### src/rtl/mdu_sequencer.sv
// rtl/mdu_sequencer.sv - iterative HI/LO multiply/divide sequencer (optional MDU_ACCUM_EN adds MADD/MSUB)
module mdu_sequencer #(
  parameter int ITER = 32
) (
  input  logic        clk,
  input  logic        reset,
  input  logic        start,
  input  logic [3:0]  op,
  input  logic [31:0] srca,
  input  logic [31:0] srcb,
  input  logic        abort,
  output logic [31:0] hi,
  output logic [31:0] lo,
  output logic        busy,
  output logic        done
);

  localparam logic [3:0] OP_MULT  = 4'd1;
  localparam logic [3:0] OP_MULTU = 4'd2;
  localparam logic [3:0] OP_DIV   = 4'd3;
  localparam logic [3:0] OP_DIVU  = 4'd4;
`ifdef MDU_ACCUM_EN
  localparam logic [3:0] OP_MADD  = 4'd5;
  localparam logic [3:0] OP_MADDU = 4'd6;
  localparam logic [3:0] OP_MSUB  = 4'd7;
  localparam logic [3:0] OP_MSUBU = 4'd8;
`endif
  localparam logic [3:0] OP_MTHI  = 4'd9;
  localparam logic [3:0] OP_MTLO  = 4'd10;

  typedef enum logic [1:0] {
    IDLE = 2'd0,
    CALC = 2'd1,
    FIX  = 2'd2
  } stateT;

  stateT       state;
  logic [5:0]  cnt;
  logic [3:0]  opReg;
  logic [31:0] divisor;
  logic [63:0] acc;
  logic        negRes;
  logic        negRem;

  logic        isMul;
  logic        isDiv;
  logic        isSigned;
  logic        canIssue;
  logic        accept;
  logic [31:0] absA;
  logic [31:0] absB;
  logic [32:0] mulSum;
  logic [63:0] mulNext;
  logic [32:0] divPartial;
  logic [32:0] divDiff;
  logic        noBorrow;
  logic [31:0] remNext;
  logic [63:0] divNext;
  logic [63:0] prodFixed;
  logic [31:0] quoFixed;
  logic [31:0] remFixed;

  // Issue decode, operand magnitudes and the combinational stall toward the pipeline
  always_comb begin
    isMul    = (op == OP_MULT) || (op == OP_MULTU);
    isSigned = (op == OP_MULT) || (op == OP_DIV);
`ifdef MDU_ACCUM_EN
    isMul    = isMul || (op == OP_MADD) || (op == OP_MADDU) || (op == OP_MSUB) || (op == OP_MSUBU);
    isSigned = isSigned || (op == OP_MADD) || (op == OP_MSUB);
`endif
    isDiv    = (op == OP_DIV) || (op == OP_DIVU);
    canIssue = start && !abort && (state == IDLE);
    // Divide by zero still stalls for its issue cycle but never starts a sequence
    accept   = canIssue && (isMul || (isDiv && (srcb != 32'd0)));
    busy     = (canIssue && (isMul || isDiv)) || (state != IDLE);
    absA     = (isSigned && srca[31]) ? -srca : srca;
    absB     = (isSigned && srcb[31]) ? -srcb : srcb;
  end

  // One iteration of shift-add multiply and restoring divide; acc holds {hi half, lo half}
  always_comb begin
    mulSum     = {1'b0, acc[63:32]} + (acc[0] ? {1'b0, divisor} : 33'd0);
    mulNext    = {mulSum, acc[31:1]};
    divPartial = {acc[63:32], acc[31]};
    divDiff    = divPartial - {1'b0, divisor};
    noBorrow   = (divPartial >= {1'b0, divisor});
    remNext    = noBorrow ? divDiff[31:0] : divPartial[31:0];
    divNext    = {remNext, acc[30:0], noBorrow};
  end

  // Sign correction applied in FIX
  always_comb begin
    prodFixed = negRes ? -acc : acc;
    quoFixed  = negRes ? -acc[31:0] : acc[31:0];
    remFixed  = negRem ? -acc[63:32] : acc[63:32];
  end

  // Sequencer FSM with HI/LO commit and done pulse
  always_ff @(posedge clk) begin
    if (reset) begin
      state   <= IDLE;
      cnt     <= 6'd0;
      opReg   <= 4'd0;
      divisor <= 32'd0;
      acc     <= 64'd0;
      negRes  <= 1'b0;
      negRem  <= 1'b0;
      hi      <= 32'd0;
      lo      <= 32'd0;
      done    <= 1'b0;
    end else begin
      done <= 1'b0;
      if (abort) begin
        state <= IDLE;
      end else begin
        case (state)
          IDLE: begin
            if (accept) begin
              opReg   <= op;
              divisor <= absB;
              acc     <= {32'd0, absA};
              negRes  <= isSigned && (srca[31] ^ srcb[31]);
              negRem  <= isSigned && srca[31];
              cnt     <= 6'(ITER);
              state   <= CALC;
            end else if (start && (op == OP_MTHI)) begin
              hi <= srca;
            end else if (start && (op == OP_MTLO)) begin
              lo <= srca;
            end
          end
          CALC: begin
            acc <= ((opReg == OP_DIV) || (opReg == OP_DIVU)) ? divNext : mulNext;
            cnt <= cnt - 6'd1;
            if (cnt == 6'd1) begin
              state <= FIX;
            end
          end
          FIX: begin
            case (opReg)
              OP_MULT, OP_MULTU: {hi, lo} <= prodFixed;
              OP_DIV, OP_DIVU: begin
                hi <= remFixed;
                lo <= quoFixed;
              end
`ifdef MDU_ACCUM_EN
              OP_MADD, OP_MADDU: {hi, lo} <= {hi, lo} + prodFixed;
              OP_MSUB, OP_MSUBU: {hi, lo} <= {hi, lo} - prodFixed;
`endif
              default: ;
            endcase
            done  <= 1'b1;
            state <= IDLE;
          end
          default: state <= IDLE;
        endcase
      end
    end
  end

endmodule

### config.mk
export PLATFORM = ihp-sg13g2
export DESIGN_NAME = mdu_sequencer
export DESIGN_NICKNAME = d
export VERILOG_FILES = /design/src/rtl/mdu_sequencer.sv
export SDC_FILE = /design/constraint.sdc
export NUM_CORES = 1
export LEC_CHECK = 0
export BUFFER_PORTS_ARGS = -buffer_cell sg13g2_buf_2
export CORE_MARGIN = 20
export CORE_UTILIZATION = 55
export CTS_CLUSTER_DIAMETER = 120
export DETAILED_ROUTE_END_ITERATION = 10
export PLACE_DENSITY = 0.74
export SLEW_MARGIN = 20
export SYNTH_ARGS = -nofsm -noshare
export SYNTH_HDL_FRONTEND = slang
export SYNTH_SLANG_ARGS = --single-unit
### constraint.sdc
create_clock -name clk -period 7.87 [get_ports clk]
set_input_delay 1.1805 -clock clk [delete_from_list [all_inputs] [get_ports clk]]
set_output_delay 1.1805 -clock clk [all_outputs]
set_load 0.03 [all_outputs]
# ---- Word-level counts from Yosys, hierarchy flattened
# Cells that the tools add are included.
dict set report totals {
  ram_bits 0
  out_inout_bits 66
  inputBits 72
  regBits 175
  latch_bits 0
  romBits 0
  wordCells 97
  mem_count 0
}
dict set report op_classes {
  shifts 0
  muxes 25
  n_reduce_logical 31
  multipliers 0
  magnitude_cmp 1
  add_sub_neg 8
  div 0
  bitwise 2
  eq_ne 20
}
# cell count
set op_table {}
lappend op_table {{32-bit two-way mux} 11}
lappend op_table {{32-bit one-hot mux with 2 select lines} 4}
lappend op_table {{64-bit two-way mux} 3}
lappend op_table {{32-bit negator} 4}
lappend op_table {{64-bit one-hot mux with 2 select lines} 1}
lappend op_table {{64-bit negator} 1}
lappend op_table {{32-bit by 32-bit adder with 33-bit output} 1}
lappend op_table {{33-bit by 32-bit >= comparator with 1-bit output} 1}
lappend op_table {{32-bit nonzero test} 1}
lappend op_table {{32-bit subtractor} 1}
lappend op_table {{4-bit by 2-bit == test with 1-bit output, second input constant} 4}
lappend op_table {{6-bit one-hot mux with 2 select lines} 1}
lappend op_table {{1-bit logical AND} 10}
lappend op_table {{4-bit by 1-bit == test with 1-bit output, second input constant} 2}
lappend op_table {{4-bit by 3-bit == test with 1-bit output, second input constant} 2}
lappend op_table {{4-bit == test, second input constant} 2}
lappend op_table {{2-bit != test, second input constant} 4}
lappend op_table {{1-bit logical OR} 7}
lappend op_table {{6-bit by 1-bit == test with 1-bit output, second input constant} 1}
lappend op_table {{6-bit two-way mux} 1}
lappend op_table {{3-bit AND reduction} 2}
lappend op_table {{6-bit AND reduction} 1}
lappend op_table {{2-bit nonzero test} 3}
lappend op_table {{2-bit OR reduction} 3}
lappend op_table {{other kinds (14)} 16}

# ---- Logic depth before layout (Yosys ltp)
# Gate-level depths: netlist of run 1.
dict set report logic_depth {
  depth_word 7
  ltp_mapped 20
  depth_no_buf 13
}

# ---- Least setup slack after synthesis of run 1
# Ideal clock, no wire load.
dict set report synth_timing {
  path_kind {input to register}
  from {input srcb[0]}
  to {register acc[56]}
  slack_ps 4474
  setup_ps 128
  path_buffers 7
  path_stages 20
  required_ps 7742
  t_arrival_ps 3269
  path_cell_list {buf_4 nor4_2 and4_1 buf_4 nand4_1 nor4_2 nand4_1 buf_2 nor4_2 nand2b_2 nor3_2 a21oi_2 buf_8 or2_1 buf_4 nor2_2 buf_8 buf_8 a22oi_1 o21ai_1}
}
dict set report synth_via {
  elab_chain_cells 6
}
# item line
set synth_rtl {}
lappend synth_rtl {{from (decl)} 10} ;# input logic [31:0] srcb,
lappend synth_rtl {{32-bit nonzero test} 74} ;# accept = canIssue && (isMul || (isDiv && (srcb != 32'd0)));
lappend synth_rtl {{1-bit logical AND} 74}
lappend synth_rtl {{1-bit logical OR} 74}
lappend synth_rtl {{1-bit logical AND} 74}
lappend synth_rtl {{2-bit != test (no line)} -}
lappend synth_rtl {{3-bit AND reduction (no line)} -}
lappend synth_rtl {{to (signal assigned)} 121} ;# acc <= {32'd0, absA};
lappend synth_rtl {{to (signal assigned)} 133} ;# acc <= ((opReg == OP_DIV) || (opReg == OP_DIVU)) ? divNext : mulNext;
lappend synth_rtl {{to (decl)} 41} ;# logic [63:0] acc;
# No other way between the ends.
# A chain may end at the register's enable or synchronous reset.

# ---- Worst setup path in the final report of run 1
dict set report layout_timing {
  from {input srcb[0]}
  to {register acc[33]}
}
# The elaborated chain is that of the path after synthesis.

==> reports/results.ini, run 1 <==
[clocking]
cts_max_level=5
clk_root_buffer_cell=buf_8
cts_resized=0
cts_tree=done
hold_buffers=0
clock_latency_ps=380
numCtsBuffers=49
clk_pin_slew_worst_paths_ps=30
cts_setup_buffers=0
cts.sinks=175
cts_max_path_buffers=3

[sta]
max-slew-margin-rel_pct=74.6
setup_tns_ps=0
fmaxAchievable_mhz=247
finalHoldViolCount=0
finalClockSkew_ps=14.9
period_minus_slack_ps=4050
setup_violations=0
worst_slew_pin_slew_ps=637
slew_violations=0
rsz0062_at_grt=false
period_share_pct=51.4
drv_fanout=1

[route]
drt_iter0_markers=1160
metal4_length_um=4240
route.metal3.wl_um=33700
routed_wl_um=73100
drc=0
via_per_inst=6.32
wl_metal2_um=35000
drtAntennaViolNets=0
routedWlPerCell_um=26.6
firstDrtPassIters=5
via_count=17300

[worst_setup_path]
critical-path-top-delay-family=simple AND/OR/NAND/NOR gates
cp_data_required_time_ps=8100
r2r-start=acc[32]
crit_fanout=8
crit_buf_inv=3
path_cells=buf_2 -> nor4_2 -> and4_1 -> nand4_1 -> nor4_2 -> nand4_1 -> nor4_2 -> nand2b_2 -> nor3_2 -> a21oi_2 -> or2_1 -> nor2_2 -> buf_1 -> buf_1 -> a22oi_1 -> o21ai_1
reg2reg_to=acc[40]
regToRegSetupSlack_ps=4400
cp_slowest_cell=nand4_1
crit_path_start_kind=input port
crit_cells=16
critical_path_class=input port to register
crit_arrival_ps=4280
slowest_delay_ps=300
worst_r2r_path_depth=16
end_kind=register
cpMostUsedCell=nor4_2

[worst_hold_path]
min_from=hi[24]
min_to=hi[24]
hold_class=register to register
holdPathStages=2

[finish]
multi_input_area_um2=18200
syn_to_final_growth_pct=10.0
nNetsFinal=2801
seqCellArea_um2=8570
layout-drive-gt1-share_pct=7.15
fillerInstances=2984
post-route-util_pct=62.1
diodes=0
final_area_um2=32700

[yosys]
avgSynthCellArea_um2=12.0
synthXorXnorAreaFrac_pct=10.7
synthMuxAreaShare_pct=0.366
yosys_warnings=1
syn_inst=2487
ys_seq_area_share_pct=28.8
ys_ff_latch=175
synthesis.area_um2=29700
synth_compound_area_share_pct=18.0
synth-simple-area-share_pct=32.0
synth_comb_area_leader=simple AND/OR/NAND/NOR gates
ys_types=36

[floorplanning]
ios=138
die_h_um=273
rows=60
core-area_um2=52700
dieArea_um2=74300
die-width_um=273
well_tap_count=0
start_util_pct=56.4

[grt]
track_usage_pct=12.7
grt_pass1_vias=16700
grt_pass1_wl_um=112000
overflow=0
antenna_found_initial=0
grt_max_degree=17

[place]
io_buffers=137
placed_area_um2=31100
hpwl_um=58400
gp_congestion=0.558

[power]
leakage_uw=1.38
power_density_nw_per_um2=75.7
vdd_drop_max_v=0.00332

[outcome]
violations=max-fanout violations
outcome=finished with violations

[job]
maxCapViolations=0

[cell usage in the layout (no fill, tap or decap), drive strengths merged]
cell type	Yosys	layout
nor2	285	285
dfrbpq	175	175
and3	16	16
nor3	73	73
inv	74	89
nor2b	39	39
nand2	384	384
nand2b	63	63
o21ai	217	217
xor2	64	64
or3	6	6
a21oi	240	240
nor4	36	36
nand3b	12	12
nand3	116	116
buf	320	386
mux2	6	6
a21o	32	32
a221oi	28	28
nand4	23	23
and4	9	9
and2	33	33
or2	27	27
xnor2	156	156
or4	15	15
a22oi	37	37
tiehi	1	175
[per-stage QoR]
stage | instances | total power, uW | setup WS, ps | hold slack, ps
after global placement | 2678 | 1540 | 3570 | 285
after detailed placement | 2678 | 1540 | 3440 | 292
after CTS | 2742 | 2470 | 3820 | 301
after global routing | 2742 | 2550 | 3510 | 310
after floorplan | 2661 | 1470 | 4470 | 288
final | 2742 | 2480 | 3820 | 296
[worst min-delay path: stages (launching register included)]
cell,delay (ps)
dfrbpq_1,180
nand2_1,30
a21oi_1,50
[synth_stat cells]
| cell type | instances | area, um2 |
|---|---|---|
| nor2b_1 | 38 | 345 |
| xor2_1 | 64 | 929 |
| inv_1 | 74 | 403 |
| nand3b_1 | 12 | 152 |
| buf_4 | 11 | 160 |
| dfrbpq_1 | 175 | 8570 |
| buf_8 | 6 | 142 |
| nor2_2 | 2 | 21.8 |
| mux2_1 | 6 | 109 |
| a221oi_1 | 28 | 406 |
| or3_1 | 6 | 76.2 |
| or2_1 | 27 | 245 |
| nor3_1 | 72 | 653 |
| a21oi_2 | 1 | 14.5 |
| a22oi_1 | 37 | 401 |
| nand2_1 | 384 | 2790 |
| nand2b_2 | 1 | 14.5 |
| or4_1 | 15 | 218 |
| and4_1 | 9 | 131 |
| tiehi | 1 | 7.26 |
| o21ai_1 | 217 | 1970 |
| nand4_1 | 23 | 250 |
| and2_1 | 33 | 299 |
| buf_2 | 31 | 281 |
| nand2b_1 | 62 | 562 |
| nor4_2 | 4 | 87.1 |
| nor3_2 | 1 | 16.3 |
| nor4_1 | 32 | 348 |
| a21o_1 | 32 | 406 |
| nor2b_2 | 1 | 12.7 |
| nand3_1 | 116 | 1050 |
| a21oi_1 | 239 | 2170 |
| xnor2_1 | 156 | 2260 |
| nor2_1 | 283 | 2050 |
| and3_1 | 16 | 203 |
| buf_1 | 272 | 1970 |
[state kept, by name, summed over array words and instances, names as in the netlist, 2 cells and up]
register and flops:
opReg 4, cnt 6, divisor 32, hi 32
state 2, acc 64, lo 32
[worst max-delay path by stage]
| stage | from | endpoint | slack (ps) |
|---|---|---|---|
| final | srcb[0] | acc[33] | 3820 |
| after global routing | srcb[0] | acc[39] | 3510 |
| after CTS | srcb[0] | acc[33] | 3820 |
| after detailed placement | srcb[0] | acc[33] | 3440 |
| after global placement | srcb[0] | acc[39] | 3570 |
| after floorplan | srcb[0] | acc[56] | 4470 |
[logic make-up (layout without fill, tap and decap cells)]
logic type	Yosys count	in the layout
multiplexers	6	6
AND/OR/NAND/NOR	1137	1137
buffers and inverters	394	475
flip-flops	175	175
AO/OA/AOI/OAI	554	554
other	1	175
XOR/XNOR	220	220
[layout make-up]
type                            count  share of cell area, %
Clock buffer                       49                   4.60
Clock inverter                     15                  0.250
Inverter                           74                   1.23
Multi-Input combinational cell   1917                   55.6
Sequential cell                   175                   26.2
Tie cell                          175                   3.88
Timing Repair Buffer              337                   8.23
[report_power, final]
part           total (uW)  internal, uW  switching (uW)
Clock                 938           609             328
Combinational         293           106             187
Sequential           1250          1230            15.5
[routing by layer]
| metal | vias up | track usage [%] | share of wire [%] |
|---|---|---|---|
| Metal1 | 8672 | - | - |
| Metal2 | 7968 | 30.2 | 48 |
| Metal3 | 670 | 21.1 | 46 |
| Metal4 | 7 | 0.518 | 5.8 |
| Metal5 | - | 0 | 0.13 |
No activity file was read; power rests on OpenSTA's default activity.
==> run 2: changes to the inputs <==
--- a/config.mk
+++ b/config.mk
@@ -10,7 +10,7 @@
 export CORE_UTILIZATION = 55
 export CTS_CLUSTER_DIAMETER = 120
 export DETAILED_ROUTE_END_ITERATION = 10
-export PLACE_DENSITY = 0.74
+export PLACE_DENSITY = 0.77
 export SLEW_MARGIN = 20
 export SYNTH_ARGS = -nofsm -noshare
 export SYNTH_HDL_FRONTEND = slang
==> constraint.sdc (replaced) <==
create_clock -name clk -period 3.5 [get_ports clk]
set_input_delay 0.525 -clock clk [delete_from_list [all_inputs] [get_ports clk]]
set_output_delay 0.525 -clock clk [all_outputs]
set_load 0.03 [all_outputs]
==> run 2 against run 1 <==
The flow still finishes with violations (max-fanout violations). Critical path depth down 1. Routed wire length up 0.30%. Clock-buffer cell count unchanged. Clock power up 120%. Power up 130%. Final area up 0.52%. Global-route usage about the same. Non-clock buffer count up 22. Combinational power up 130%. Sequential share of layout area down 0.13 points. Utilization up 0.32 points. Die area unchanged. Critical path type is now register to register. Largest power group unchanged.
==> reports/results.ini, run 2 (same netlist as run 1, synthesis figures left out) <==
[route]
drc=0  ; unchanged
via_count=17600  ; was 17.3k
routed_wl_um=73300  ; was 73,100 um
firstDrtPassIters=5  ; unchanged
drt_iter0_markers=1303  ; was 1,160
via_per_inst=6.38  ; was 6.32
drtAntennaViolNets=0  ; unchanged
routedWlPerCell_um=26.5  ; was 26.6 um

[finish]
post-route-util_pct=62.4  ; was 62.1%
nNetsFinal=2823  ; was 2,801
syn_to_final_growth_pct=10.6  ; was 10.0%
fillerInstances=2906  ; was 2,984
largest_reg_flops=64  ; unchanged
seqCellArea_um2=8570  ; unchanged
diodes=0  ; unchanged
layout-drive-gt1-share_pct=7.27  ; was 7.15%
final_cell_mix=nand2_1 (384), nor2_1 (283), a21oi_1 (239)  ; unchanged
final_area_um2=32900  ; was 32,700 um2
largest_register=acc  ; unchanged
multi_input_area_um2=18200  ; unchanged
mostFrequentLayoutCell=nand2_1  ; unchanged

[grt]
track_usage_pct=12.7  ; about the same
overflow=0  ; unchanged
grt_pass1_wl_um=113000  ; was 112,000 um
antenna_found_initial=0  ; unchanged
grt_pass1_vias=16900  ; was 16.7k
grt_max_degree=17  ; unchanged

[worst_setup_path]
crit_fanout=8  ; unchanged
end_kind=register  ; unchanged
startpoint=divisor[0]  ; was srcb[0]
cp_data_required_time_ps=3750  ; was 8100 ps
r2r-start=divisor[0]  ; was acc[32]
critical_path_class=register to register  ; was input port to register
crit_path_start_kind=register  ; was input port
crit_arrival_ps=3410  ; was 4280 ps

[sta]
period_share_pct=90.5
finalHoldViolCount=0  ; unchanged
slew_violations=0  ; unchanged
max-slew-margin-rel_pct=81.3  ; was 74.6%
setup_violations=0  ; unchanged
setup_tns_ps=0  ; unchanged
worst_slew_pin_slew_ps=469  ; was 637 ps
fmaxAchievable_mhz=316
drv_fanout=1  ; unchanged
period_minus_slack_ps=3170
finalClockSkew_ps=26.1  ; was 14.9 ps
rsz0062_at_grt=false  ; unchanged
hold_ws_ps=295  ; was 296 ps

[worst_hold_path]
hold_class=register to register  ; unchanged
min_from=hi[26]  ; was hi[24]

[clocking]
cts_resized=0  ; unchanged
numCtsBuffers=49  ; unchanged
cts_setup_buffers=0  ; unchanged
clk_root_buffer_cell=buf_8  ; unchanged
cts_max_level=5  ; unchanged
hold_buffers=0  ; unchanged
cts_tree=done  ; unchanged
clk_pin_slew_worst_paths_ps=30  ; about the same
clock_latency_ps=390  ; was 380 ps
cts.sinks=175  ; unchanged
cts_max_path_buffers=3  ; unchanged

[floorplanning]
die_h_um=273  ; unchanged
dieArea_um2=74300  ; unchanged
core-area_um2=52700  ; unchanged
die-width_um=273  ; unchanged
ios=138  ; unchanged
rows=60  ; unchanged
well_tap_count=0  ; unchanged
start_util_pct=56.4  ; unchanged

[outcome]
violations=max-fanout violations  ; unchanged
outcome=finished with violations  ; unchanged

[power]
vdd_drop_max_v=0.00633  ; was 0.00332 V
leakage_uw=1.38  ; about the same
power_density_nw_per_um2=170  ; was 75.7 nW/um2

[place]
io_buffers=137  ; unchanged
gp_congestion=0.558  ; about the same
hpwl_um=58800  ; was 58,400 um
placed_area_um2=31300  ; was 31,100 um2

[job]
maxCapViolations=0  ; unchanged

-- run 2: changes by cell type in the layout (fill, tap and decap cells not counted), sizes merged --
cell | before | now
buf | 386 | 408
-- run 2: metrics by stage --
stage | power (uW) | std cells | worst slack (ps)
after floorplan | 3320 | 2661 | 759
after global placement | 3470 | 2700 | 239
after detailed placement | 3480 | 2700 | 125
after CTS | 5580 | 2764 | 400
after global routing | 5750 | 2764 | 38.9
final | 5590 | 2764 | 333
-- run 2: power breakdown --
| group | internal, uW | total [uW] | switching, uW |
|---|---|---|---|
| clock | 1370 | 2110 | 741 |
| sequential | 2760 | 2800 | 34.1 |
| combinational | 244 | 682 | 437 |
| total | 4380 | 5590 | 1210 |
-- run 2: worst paths after layout --
check / cells past startpoint / to / slack, ps
worst max register to register: 15 / acc[35] / 330
worst min-delay path: 2 / hi[26] / 300
worst max-delay path: 15 / acc[35] / 330
worst min register to register: 2 / hi[26] / 300
-- run 2: routing by layer --
layer	wire [um]	track usage, %
Metal5	70	0
Metal4	5380	0.378
Metal3	33600	20.9
Metal2	34300	30.7
-- run 2: final cells by class --
class	count	area share, %
inverter	74	1.22
sequential	175	26.1
tie	175	3.86
multi-input combinational	1917	55.3
timing repair buffer	359	8.70
clock inverter	15	0.248
clock buffer	49	4.57
-- run 2: worst max-delay path, cell delays in order, from the launching register on --
cell	delay (ps)
dfrbpq_1	250
nor2b_2	140
a221oi_1	240
o21ai_1	180
nand3_1	150
a21o_1	170
a221oi_1	140
o21ai_1	350
a22oi_1	230
o21ai_1	270
buf_2	200
buf_1	210
nand4_1	200
xnor2_1	140
o21ai_1	100
o21ai_1	60
